**src/rtl/cp0.sv**
```systemverilog
// ============================================================================
// Module      : cp0
// Description : MIPS-style coprocessor 0 holding SR, Cause, EPC and PrID,
//               with interrupt/exception request generation and EXL mode.
// Revision    : 1.0 - initial release
// ============================================================================
`default_nettype none

module cp0 #(
    parameter logic [31:0] PRID = 32'h0000_7A01
) (
    input  logic        clk,
    input  logic        reset,
    input  logic [4:0]  A1,
    input  logic [4:0]  A2,
    input  logic [31:0] DIn,
    input  logic        WE,
    input  logic [31:0] PC,
    input  logic        BD,
    input  logic [4:0]  ExcCode_in,
    input  logic [5:0]  HWInt,
    input  logic        EXLClr,
    output logic        IntReq,
    output logic [31:0] EPC,
    output logic [31:0] DOut
);

    localparam logic [4:0] c_IDX_SR    = 5'd12;
    localparam logic [4:0] c_IDX_CAUSE = 5'd13;
    localparam logic [4:0] c_IDX_EPC   = 5'd14;
    localparam logic [4:0] c_IDX_PRID  = 5'd15;

    typedef enum logic [0:0] {
        MODE_NORMAL  = 1'b0,
        MODE_HANDLER = 1'b1
    } mode_t;

    mode_t       r_mode;
    logic [5:0]  r_im;
    logic        r_ie;
    logic        r_cause_bd;
    logic [5:0]  r_ip;
    logic [4:0]  r_exc_code;
    logic [29:0] r_epc;      // word address; EPC is always word aligned

    logic        w_exl;
    logic        w_int_pend;
    logic        w_exc_pend;
    logic        w_int_req;
    logic [31:0] w_sr;
    logic [31:0] w_cause;

    assign w_exl      = (r_mode == MODE_HANDLER);
    assign w_int_pend = (|(HWInt & r_im)) & r_ie & ~w_exl;
    assign w_exc_pend = (ExcCode_in != 5'd0) & ~w_exl;
    assign w_int_req  = w_int_pend | w_exc_pend;

    assign w_sr    = {16'h0000, r_im, 8'h00, w_exl, r_ie};
    assign w_cause = {r_cause_bd, 15'h0000, r_ip, 3'b000, r_exc_code, 2'b00};

    assign IntReq = w_int_req;
    assign EPC    = {r_epc, 2'b00};

    always_comb begin
        DOut = 32'h0000_0000;
        case (A1)
            c_IDX_SR:    DOut = w_sr;
            c_IDX_CAUSE: DOut = w_cause;
            c_IDX_EPC:   DOut = {r_epc, 2'b00};
            c_IDX_PRID:  DOut = PRID;
            default:     DOut = 32'h0000_0000;
        endcase
    end

    always_ff @(posedge clk) begin
        if (reset) begin
            r_mode     <= MODE_NORMAL;
            r_im       <= 6'd0;
            r_ie       <= 1'b0;
            r_cause_bd <= 1'b0;
            r_ip       <= 6'd0;
            r_exc_code <= 5'd0;
            r_epc      <= 30'd0;
        end else begin
            r_ip <= HWInt;
            if (w_int_req) begin
                // Exception entry discards any concurrent mtc0 or eret.
                r_mode     <= MODE_HANDLER;
                r_exc_code <= w_int_pend ? 5'd0 : ExcCode_in;
                r_cause_bd <= BD;
                r_epc      <= BD ? (PC[31:2] - 30'd1) : PC[31:2];
            end else begin
                if (WE && (A2 == c_IDX_SR)) begin
                    r_im   <= DIn[15:10];
                    r_ie   <= DIn[0];
                    r_mode <= DIn[1] ? MODE_HANDLER : MODE_NORMAL;
                end
                if (WE && (A2 == c_IDX_EPC)) begin
                    r_epc <= DIn[31:2];
                end
                if (EXLClr) begin
                    r_mode <= MODE_NORMAL;
                end
            end
        end
    end

endmodule

`default_nettype wire
```
**config.mk**
```make
export PLATFORM = asap7
export DESIGN_NAME = cp0
export DESIGN_NICKNAME = d
export VERILOG_FILES = /design/src/rtl/cp0.sv
export SDC_FILE = /design/constraint.sdc
export NUM_CORES = 1
export LEC_CHECK = 0
export ABC_AREA = 1
export BUFFER_PORTS_ARGS = -buffer_cell BUFx4_ASAP7_75t_R
export CORE_MARGIN = 3
export CORE_UTILIZATION = 35
export CORNER = TC
export DETAILED_ROUTE_END_ITERATION = 8
export GPL_TIMING_DRIVEN = 0
export PLACE_DENSITY = 0.65
export REMOVE_ABC_BUFFERS = 1
export SLEW_MARGIN = 20
export SYNTH_ARGS = -nofsm -noshare
export SYNTH_HDL_FRONTEND = slang
export SYNTH_SLANG_ARGS = --single-unit
```
**constraint.sdc**
```tcl
# times in ps, capacitances in fF
create_clock -name clk -period 340 [get_ports clk]
set_input_delay 68 -clock clk [delete_from_list [all_inputs] [get_ports clk]]
set_output_delay 68 -clock clk [all_outputs]
set_load 1 [all_outputs]
```
**asap7_excerpts/config.mk**
```make
# Some lines of asap7/config.mk
# A value set with ?= is a default, which the design's own settings replace.
export DONT_USE_CELLS          = *x1p*_ASAP7* *xp*_ASAP7*
export DONT_USE_CELLS          += SDF* ICG*
export PLACE_DENSITY ?= 0.60
export MIN_ROUTING_LAYER       ?= M2
export MIN_CLK_ROUTING_LAYER   ?= M4
export MAX_ROUTING_LAYER       ?= M7
```
**asap7_excerpts/tech.lef**
```lef
# Some lines of asap7/lef/asap7_tech_1x_201209.lef
LAYER M2
  TYPE ROUTING ;
  DIRECTION HORIZONTAL ;
  WIDTH 0.018 ;
  PITCH 0.045 0.036 ;
END M2
LAYER M3
  TYPE ROUTING ;
  DIRECTION VERTICAL ;
  PITCH 0.036 ;
  WIDTH 0.018 ;
END M3
LAYER M4
  TYPE ROUTING ;
  DIRECTION HORIZONTAL ;
  PITCH 0.048 ;
  WIDTH 0.024 ;
END M4
LAYER M5
  TYPE ROUTING ;
  DIRECTION VERTICAL ;
  PITCH 0.048 ;
  WIDTH 0.024 ;
END M5
LAYER M6
  TYPE ROUTING ;
  DIRECTION HORIZONTAL ;
  PITCH 0.064 ;
  WIDTH 0.032 ;
END M6
LAYER M7
  TYPE ROUTING ;
  DIRECTION VERTICAL ;
  PITCH 0.064 ;
  WIDTH 0.032 ;
  TYPE ROUTING ;
  DIRECTION VERTICAL ;
END M7
# Some lines of asap7/lef/asap7sc7p5t_28_R_1x_220121a.lef
SITE asap7sc7p5t
  CLASS CORE ;
  SIZE 0.054 BY 0.270 ;
END asap7sc7p5t
```
**asap7_excerpts/setRC.tcl**
```tcl
# Some lines of asap7/setRC.tcl
# Resistance in kohm and capacitance in fF, per um of wire. Final timing uses extracted values instead.
set_layer_rc -layer M2 -resistance 4.62311E-02 -capacitance 1.84542E-01
set_layer_rc -layer M3 -resistance 3.63251E-02 -capacitance 1.53955E-01
set_layer_rc -layer M4 -resistance 2.03083E-02 -capacitance 1.89434E-01
set_layer_rc -layer M5 -resistance 1.93005E-02 -capacitance 1.71593E-01
set_layer_rc -layer M6 -resistance 1.18619E-02 -capacitance 1.76146E-01
set_layer_rc -layer M7 -resistance 1.25311E-02 -capacitance 1.47030E-01
set_wire_rc -signal -resistance 3.23151E-02 -capacitance 1.73323E-01
set_wire_rc -clock -resistance 5.13971E-02 -capacitance 1.44549E-01
```
**asap7_excerpts/cells.lib**
```liberty
/* Excerpt of the cell library that the flow read, with its values unchanged. Cells: for some kinds
   of gate, the type with the most instances after synthesis. Some cells of the worst setup path
   after layout are included. Some of that path's arcs have their delay table, with only the index
   points near the path's slews and loads. Where several tables fit an arc's edges, the slowest sets
   its delay; tables that set no delay on this path are left out. The other tables are samples, cut
   to their first index points. All files have the units and conditions of the first. Other cells,
   attributes and tables are omitted. */
/* asap7/lib/NLDM/asap7sc7p5t_AO_RVT_TT_nldm_211120.lib.gz */
library (asap7sc7p5t_AO_RVT_TT_nldm_211120) {
  delay_model : table_lookup;
  capacitive_load_unit (1,ff);
  leakage_power_unit : "1pW";
  time_unit : "1ps";
  voltage_unit : "1V";
  input_threshold_pct_fall : 50;
  input_threshold_pct_rise : 50;
  nom_temperature : 25;
  nom_voltage : 0.7;
  output_threshold_pct_fall : 50;
  output_threshold_pct_rise : 50;
  slew_lower_threshold_pct_fall : 10;
  slew_lower_threshold_pct_rise : 10;
  slew_upper_threshold_pct_fall : 90;
  slew_upper_threshold_pct_rise : 90;
  operating_conditions (PVT_0P7V_25C) {
    process : 1;
    temperature : 25;
    voltage : 0.7;
  }
  lu_table_template (delay_template_7x7_x1) {
    variable_1 : input_net_transition;
    variable_2 : total_output_net_capacitance;
  }
  cell (AO21x1_ASAP7_75t_R) {
    area : 0.08748;
    pin (Y) {
      direction : output;
      function : "(A1 * A2) + (B)";
      max_capacitance : 46.08;
      timing () {
        related_pin : "B";
        timing_sense : positive_unate;
        timing_type : combinational;
        when : "(!A1 * A2)";
        cell_rise (delay_template_7x7_x1) {
          index_1 ("10, 20");
          index_2 ("0.72, 1.44");
          values ( \
            "15.5146, 18.6053", \
            "18.483, 21.5831" \
          );
        }
      }
    }
    pin (A1) {
      direction : input;
      capacitance : 0.556025;
      rise_capacitance : 0.556025;
      fall_capacitance : 0.547479;
    }
    pin (A2) {
      direction : input;
      capacitance : 0.57002;
      rise_capacitance : 0.57002;
      fall_capacitance : 0.56961;
    }
    pin (B) {
      direction : input;
      capacitance : 0.570737;
      rise_capacitance : 0.56451;
      fall_capacitance : 0.570737;
    }
  }
}
/* asap7/lib/NLDM/asap7sc7p5t_INVBUF_RVT_TT_nldm_220122.lib.gz */
library (asap7sc7p5t_INVBUF_RVT_TT_nldm_211120) {
  lu_table_template (delay_template_7x7_x1) {
    variable_1 : input_net_transition;
    variable_2 : total_output_net_capacitance;
  }
  cell (BUFx4_ASAP7_75t_R) {
    area : 0.10206;
    pin (Y) {
      direction : output;
      function : "A";
      max_capacitance : 184.32;
      timing () {
        related_pin : "A";
        timing_sense : positive_unate;
        timing_type : combinational;
        cell_rise (delay_template_7x7_x1) {
          index_1 ("5, 10, 20, 40");
          index_2 ("2.88, 5.76, 11.52");
          values ( \
            "23.7587, 27.5835, 34.109", \
            "25.4088, 29.4016, 35.8348", \
            "28.9771, 32.7854, 39.2986", \
            "35.6106, 39.4194, 45.9622" \
          );
        }
      }
    }
    pin (A) {
      direction : input;
      capacitance : 0.538751;
      rise_capacitance : 0.538751;
      fall_capacitance : 0.538594;
    }
  }
  cell (INVx1_ASAP7_75t_R) {
    area : 0.04374;
    leakage_power () {
      value : 51.1588;
    }
    pin (Y) {
      direction : output;
      function : "!A";
      max_capacitance : 46.08;
    }
    pin (A) {
      direction : input;
      capacitance : 0.619928;
      rise_capacitance : 0.619928;
      fall_capacitance : 0.619647;
    }
  }
}
/* asap7/lib/NLDM/asap7sc7p5t_SIMPLE_RVT_TT_nldm_211120.lib.gz */
library (asap7sc7p5t_SIMPLE_RVT_TT_nldm_211120) {
  lu_table_template (delay_template_7x7_x1) {
    variable_1 : input_net_transition;
    variable_2 : total_output_net_capacitance;
  }
  power_lut_template (power_template_7x7_x1) {
    variable_1 : input_transition_time;
    variable_2 : total_output_net_capacitance;
  }
  cell (AND3x1_ASAP7_75t_R) {
    area : 0.08748;
    pin (Y) {
      direction : output;
      function : "(A * B * C)";
      max_capacitance : 46.08;
      timing () {
        related_pin : "A";
        timing_sense : positive_unate;
        timing_type : combinational;
        cell_rise (delay_template_7x7_x1) {
          index_1 ("10, 20, 40");
          index_2 ("2.88, 5.76, 11.52, 23.04");
          values ( \
            "33.423, 45.264, 68.1175, 113.545", \
            "36.242, 48.0587, 70.9473, 116.391", \
            "41.3084, 53.1461, 75.9972, 121.454" \
          );
        }
      }
      timing () {
        related_pin : "C";
        timing_sense : positive_unate;
        timing_type : combinational;
        cell_rise (delay_template_7x7_x1) {
          index_1 ("10, 20");
          index_2 ("1.44, 2.88");
          values ( \
            "28.0267, 34.4878", \
            "29.7683, 36.2138" \
          );
        }
      }
    }
    pin (A) {
      direction : input;
      capacitance : 0.589755;
      rise_capacitance : 0.589102;
      fall_capacitance : 0.589755;
    }
    pin (B) {
      direction : input;
      capacitance : 0.553015;
      rise_capacitance : 0.553015;
      fall_capacitance : 0.541101;
    }
    pin (C) {
      direction : input;
      capacitance : 0.55229;
      rise_capacitance : 0.55229;
      fall_capacitance : 0.539277;
    }
  }
  cell (NAND2x1_ASAP7_75t_R) {
    area : 0.08748;
    leakage_power () {
      value : 91.2355;
    }
    pin (Y) {
      direction : output;
      function : "(!A) + (!B)";
      max_capacitance : 46.08;
      internal_power () {
        related_pin : "B";
        rise_power (power_template_7x7_x1) {
          index_1 ("5, 10, 20");
          index_2 ("0.72, 1.44");
          values ( \
            "0.193895, 0.201608", \
            "0.186267, 0.19231", \
            "0.178721, 0.183319" \
          );
        }
      }
    }
    pin (A) {
      direction : input;
      capacitance : 0.990183;
      rise_capacitance : 0.990183;
      fall_capacitance : 0.953971;
    }
    pin (B) {
      direction : input;
      capacitance : 0.990331;
      rise_capacitance : 0.988843;
      fall_capacitance : 0.990331;
    }
  }
  cell (NOR2x1_ASAP7_75t_R) {
    area : 0.08748;
    leakage_power () {
      value : 82.0628;
    }
    pin (Y) {
      direction : output;
      function : "(!A * !B)";
      max_capacitance : 46.08;
      internal_power () {
        related_pin : "B";
        rise_power (power_template_7x7_x1) {
          index_1 ("5, 10");
          index_2 ("0.72, 1.44");
          values ( \
            "0.228081, 0.232551", \
            "0.22085, 0.227728" \
          );
        }
      }
    }
    pin (A) {
      direction : input;
      capacitance : 1.00136;
      rise_capacitance : 0.963743;
      fall_capacitance : 1.00136;
    }
    pin (B) {
      direction : input;
      capacitance : 1.01718;
      rise_capacitance : 1.01718;
      fall_capacitance : 1.01471;
    }
  }
}
```
; ---- Use of the excerpt's cells after synthesis
[synth_cell_usage]
columns = cell_type, n, total_area_um2
row1 = INVx1, 93, 4.068
row2 = NOR2x1, 70, 6.124
row3 = NAND2x1, 55, 4.811
row4 = AO21x1, 28, 2.449
row5 = AND3x1, 13, 1.137
row6 = types not in the excerpt (24), 268, 39.585
row7 = all cells, 527, 58.174

; ---- Worst setup path after layout, arc by arc
; Loads are pin plus wire capacitance. Wire resistance can move a delay away from a plain table lookup.
[layout_launch]
path_kind = input port to output port
port_arrival_ps = 68.0
[layout_arcs]
columns = cell_type, arc, edges, input_wire_delay_ps, input_slew_ps, fanout, load_cap_fF, arc_delay_ps, t_out_ps
row1 = BUFx4, A->Y, rise->rise, 0.1, 0.2, 2, 1.38, 20.3, 88.3
row2 = AND3x1, C->Y, rise->rise, 0.1, 10.4, 2, 1.60, 28.8, 117.2
row3 = AND3x1, A->Y, rise->rise, 0.2, 20.3, 12, 9.26, 60.9, 178.2
row4 = AO22x1, A2->Y, rise->rise, 1.3, 90.4, 1, 0.71, 40.7, 220.2
row5 = AO21x1, B->Y, rise->rise, 0.1, 14.3, 1, 0.77, 17.0, 237.3
row6 = BUFx4, A->Y, rise->rise, 0.1, 12.5, 1, 1.30, 24.1, 261.4
[layout_capture]
arrival_time_ps = 261.6
required_time_ps = 272.0
slack_ps = 10.4

==> flow_summary.ini <==
[die]
start_util_pct = 36.4
fp.dieArea_sq_um = 357
die_w_um = 18.9
die-height_um = 18.9
ios = 155
core_area_sq_um = 160
rows = 46

[logic_synthesis]
yosys_warnings = 1
ys_seq_elements = 50
ys_top_cells_by_area = DFFHQNx1, NOR2x1, NAND2x1, OAI21x1, INVx1
synth.distinct_cells = 29
seq_area_frac_synth_pct = 25.1
synth_cells = 527
yosys.area.top_type = DFFHQNx1
syn_avg_cell_area_sq_um = 0.110
synth_top_area_share_pct = 25.1
synth_area_sq_um = 58.2

[clock_tree]
clock-sinks = 50
htreeDepth = 2
clock_path_buffers = 2
cts_hold_buffers = 0
insertion_delay_ps = 62
cts_tree = built
cts_made_buffers = 5
root_buffer = BUFx4
clkTransAtPathRegs_ps = 32

[routing]
vias = 4860
drcViolationCount = 0
routed_wl_um = 1800
avgViaCountPerCell = 6.25
routed-wl-m4_um = 287
avgRoutedWirePerCell_um = 2.32
ant_nets = 0
firstDrtPassIters = 4
wl_m2_um = 669
highest_layer = M5
drtIter0Drc = 67
wl_m3_um = 696

[place]
dp_hpwl_um = 1510
place_inst = 755
gp_congestion = 0.540
port_buffers = 150

[power_and_ir_drop]
p_total_uw = 491
p_leak_nw = 70.9
p_int_uw = 337
power_switching_uw = 154
comb_power_share_pct = 34.5
seqPwrFrac_pct = 39.8
pwr-share-clk_pct = 25.7
sw_frac_of_total_pct = 31.3
power_density_nw_per_um2 = 6300
vdd_drop_max_uv = 2240

[run_status]
status = finished clean

[cells_and_area]
drive_gt1_share_pct = 38.7
n_antenna_cell = 0
fill_cells = 874
fin_nets = 774
syn_to_final_growth_pct = 33.9
final_cells = 777

[worst_setup_path]
cp.required_ps = 272
crit_fanout = 12
r2r_setup_slack_ps = 32
end_kind = output pin
critPathArrivalTime_ps = 262
cp-start-kind = primary input
path_class = primary input to output pin

[timing]
whs_ps = 29.8
worstMarginPinSlew_ps = 132
slew_headroom_pct = 58.8
min_period_ps = 330
setup_viol_count_final = 0
finalHoldViolations = 0
rsz0062_at_grt = no
max_freq_ghz = 3.03
finalClockSkew_ps = 4.37
drv_slew = 0
fin_crit_sh_pct = 96.9

[global_routing]
grt.overflow.total = 0
grt_first_pass_wirelength_um = 2660
grt_pass1_vias = 4745
grt_start_max_net_pins = 37
grt_usage_pct = 5.97

[flow_run]
drv_cap = 0

[hold_path]
holdCritPathClass = primary input to flop
[critical path: stages]
cell and delay (ps):
BUFx4 20, AND3x1 29, AND3x1 61, AO22x1 41
AO21x1 17, BUFx4 24
[cell families (layout without fill, tap and decap cells)]
kind of cell | Yosys count | after routing | share of synthesized area (%)
buffers and inverters | 118 | 275 | 10.6
AO/OA/AOI/OAI | 140 | 140 | 27.6
AND/OR/NAND/NOR | 206 | 206 | 33.4
flip-flops | 50 | 50 | 25.1
XOR/XNOR | 12 | 12 | 3.31
other | 1 | 2 | 0.0752
[state kept, by name (all words and copies together) (netlist names)]
signal	flops
r_cause_bd	1
r_epc	30
r_exc_code	5
r_ie	1
r_im	6
r_ip	6
r_mode	1
[layer usage]
metal  global-route usage (%)  vias up
M3                       9.86      262
M6                          0        0
M2                       11.8     2535
M4                       4.96       79
M7                          0        -
M5                       3.02        0
M1                          -     1984
[final cells by class]
type	instances	area, sq um	area share, %
Clock buffer	6	0.948	1.22
Sequential cell	50	14.6	18.7
Multi-Input combinational cell	358	37.5	48.2
Tie cell	2	0.0875	0.112
Timing Repair Buffer	172	17.6	22.7
Inverter	95	4.20	5.39
Clock inverter	2	0.219	0.281
Tap cell	92	2.68	3.44
[power groups by stage]
stage	clock, mW	combinational, mW	sequential, mW
after floorplan	0	0.0947	0.202
after global placement	0	0.163	0.203
after detailed placement	0	0.167	0.203
after CTS	0.129	0.169	0.196
after global routing	0.134	0.179	0.196
final	0.126	0.169	0.196
[layout by cell type, fill, tap and decap left out, types with 5 or more instances in the layout]
cell type	instances
NOR3x1	5
AND3x1	12
BUFx6f	7
DFFHQNx1	50
AOI21x1	20
AO22x1	7
BUFx4	155
XOR2x2	8
INVx1	92
AO21x1	28
OAI21x1	39
OA21x2	28
AND2x2	34
NOR2x1	70
BUFx3	15
OR3x1	10
NAND3x1	11
AOI211x1	11
NAND2x1	55
AO221x1	5
[synthesized netlist by cell type, drive strengths merged]
master  count
OA21       28
AO221       5
DFFHQN     50
OR2         3
OR3        10
AOI22       2
NAND3      11
INV        95
XOR2        8
XNOR2       4
TIELO       1
NOR3        5
NOR2       73
AND3       13
AND4        1
AND2       34
AO22        7
BUF        23
OAI21      39
AOI211     11
AO21       28
AOI21      20
NAND2      56
[what timing repair did]
item                                    in CTS  in global routing
resized for setup                            3                  0
endpoints found under the setup margin      31                  1
pin swaps                                    2                  1
gates cloned                                 0                  0
setup buffers                                9                  6
[final timing paths]
check	start	to	cells past startpoint
worst max-delay path	A1[0]	DOut[15]	6
worst min-delay path	HWInt[2]	r_ip[2]	2
worst max register to register	r_mode	r_epc[18]	9
worst min register to register	r_im[1]	r_im[1]	1
[through the flow]
stage / setup TNS (ps) / instance area (sq um) / utilization (%) / worst slack (ps)
3_3_place_gp: -6838 / 74.3 / 46.5 / -196
3_5_place_dp: -1683 / 75.4 / 47.3 / -57.5
6_report: 0 / 77.9 / 48.8 / 10.4
2_1_floorplan: -2313 / 56.3 / - / -104
4_1_cts: 0 / 77.4 / 48.5 / 8.35
5_1_grt: 0 / 77.9 / 48.8 / 0.591
(Power assumes the default switching activity.)
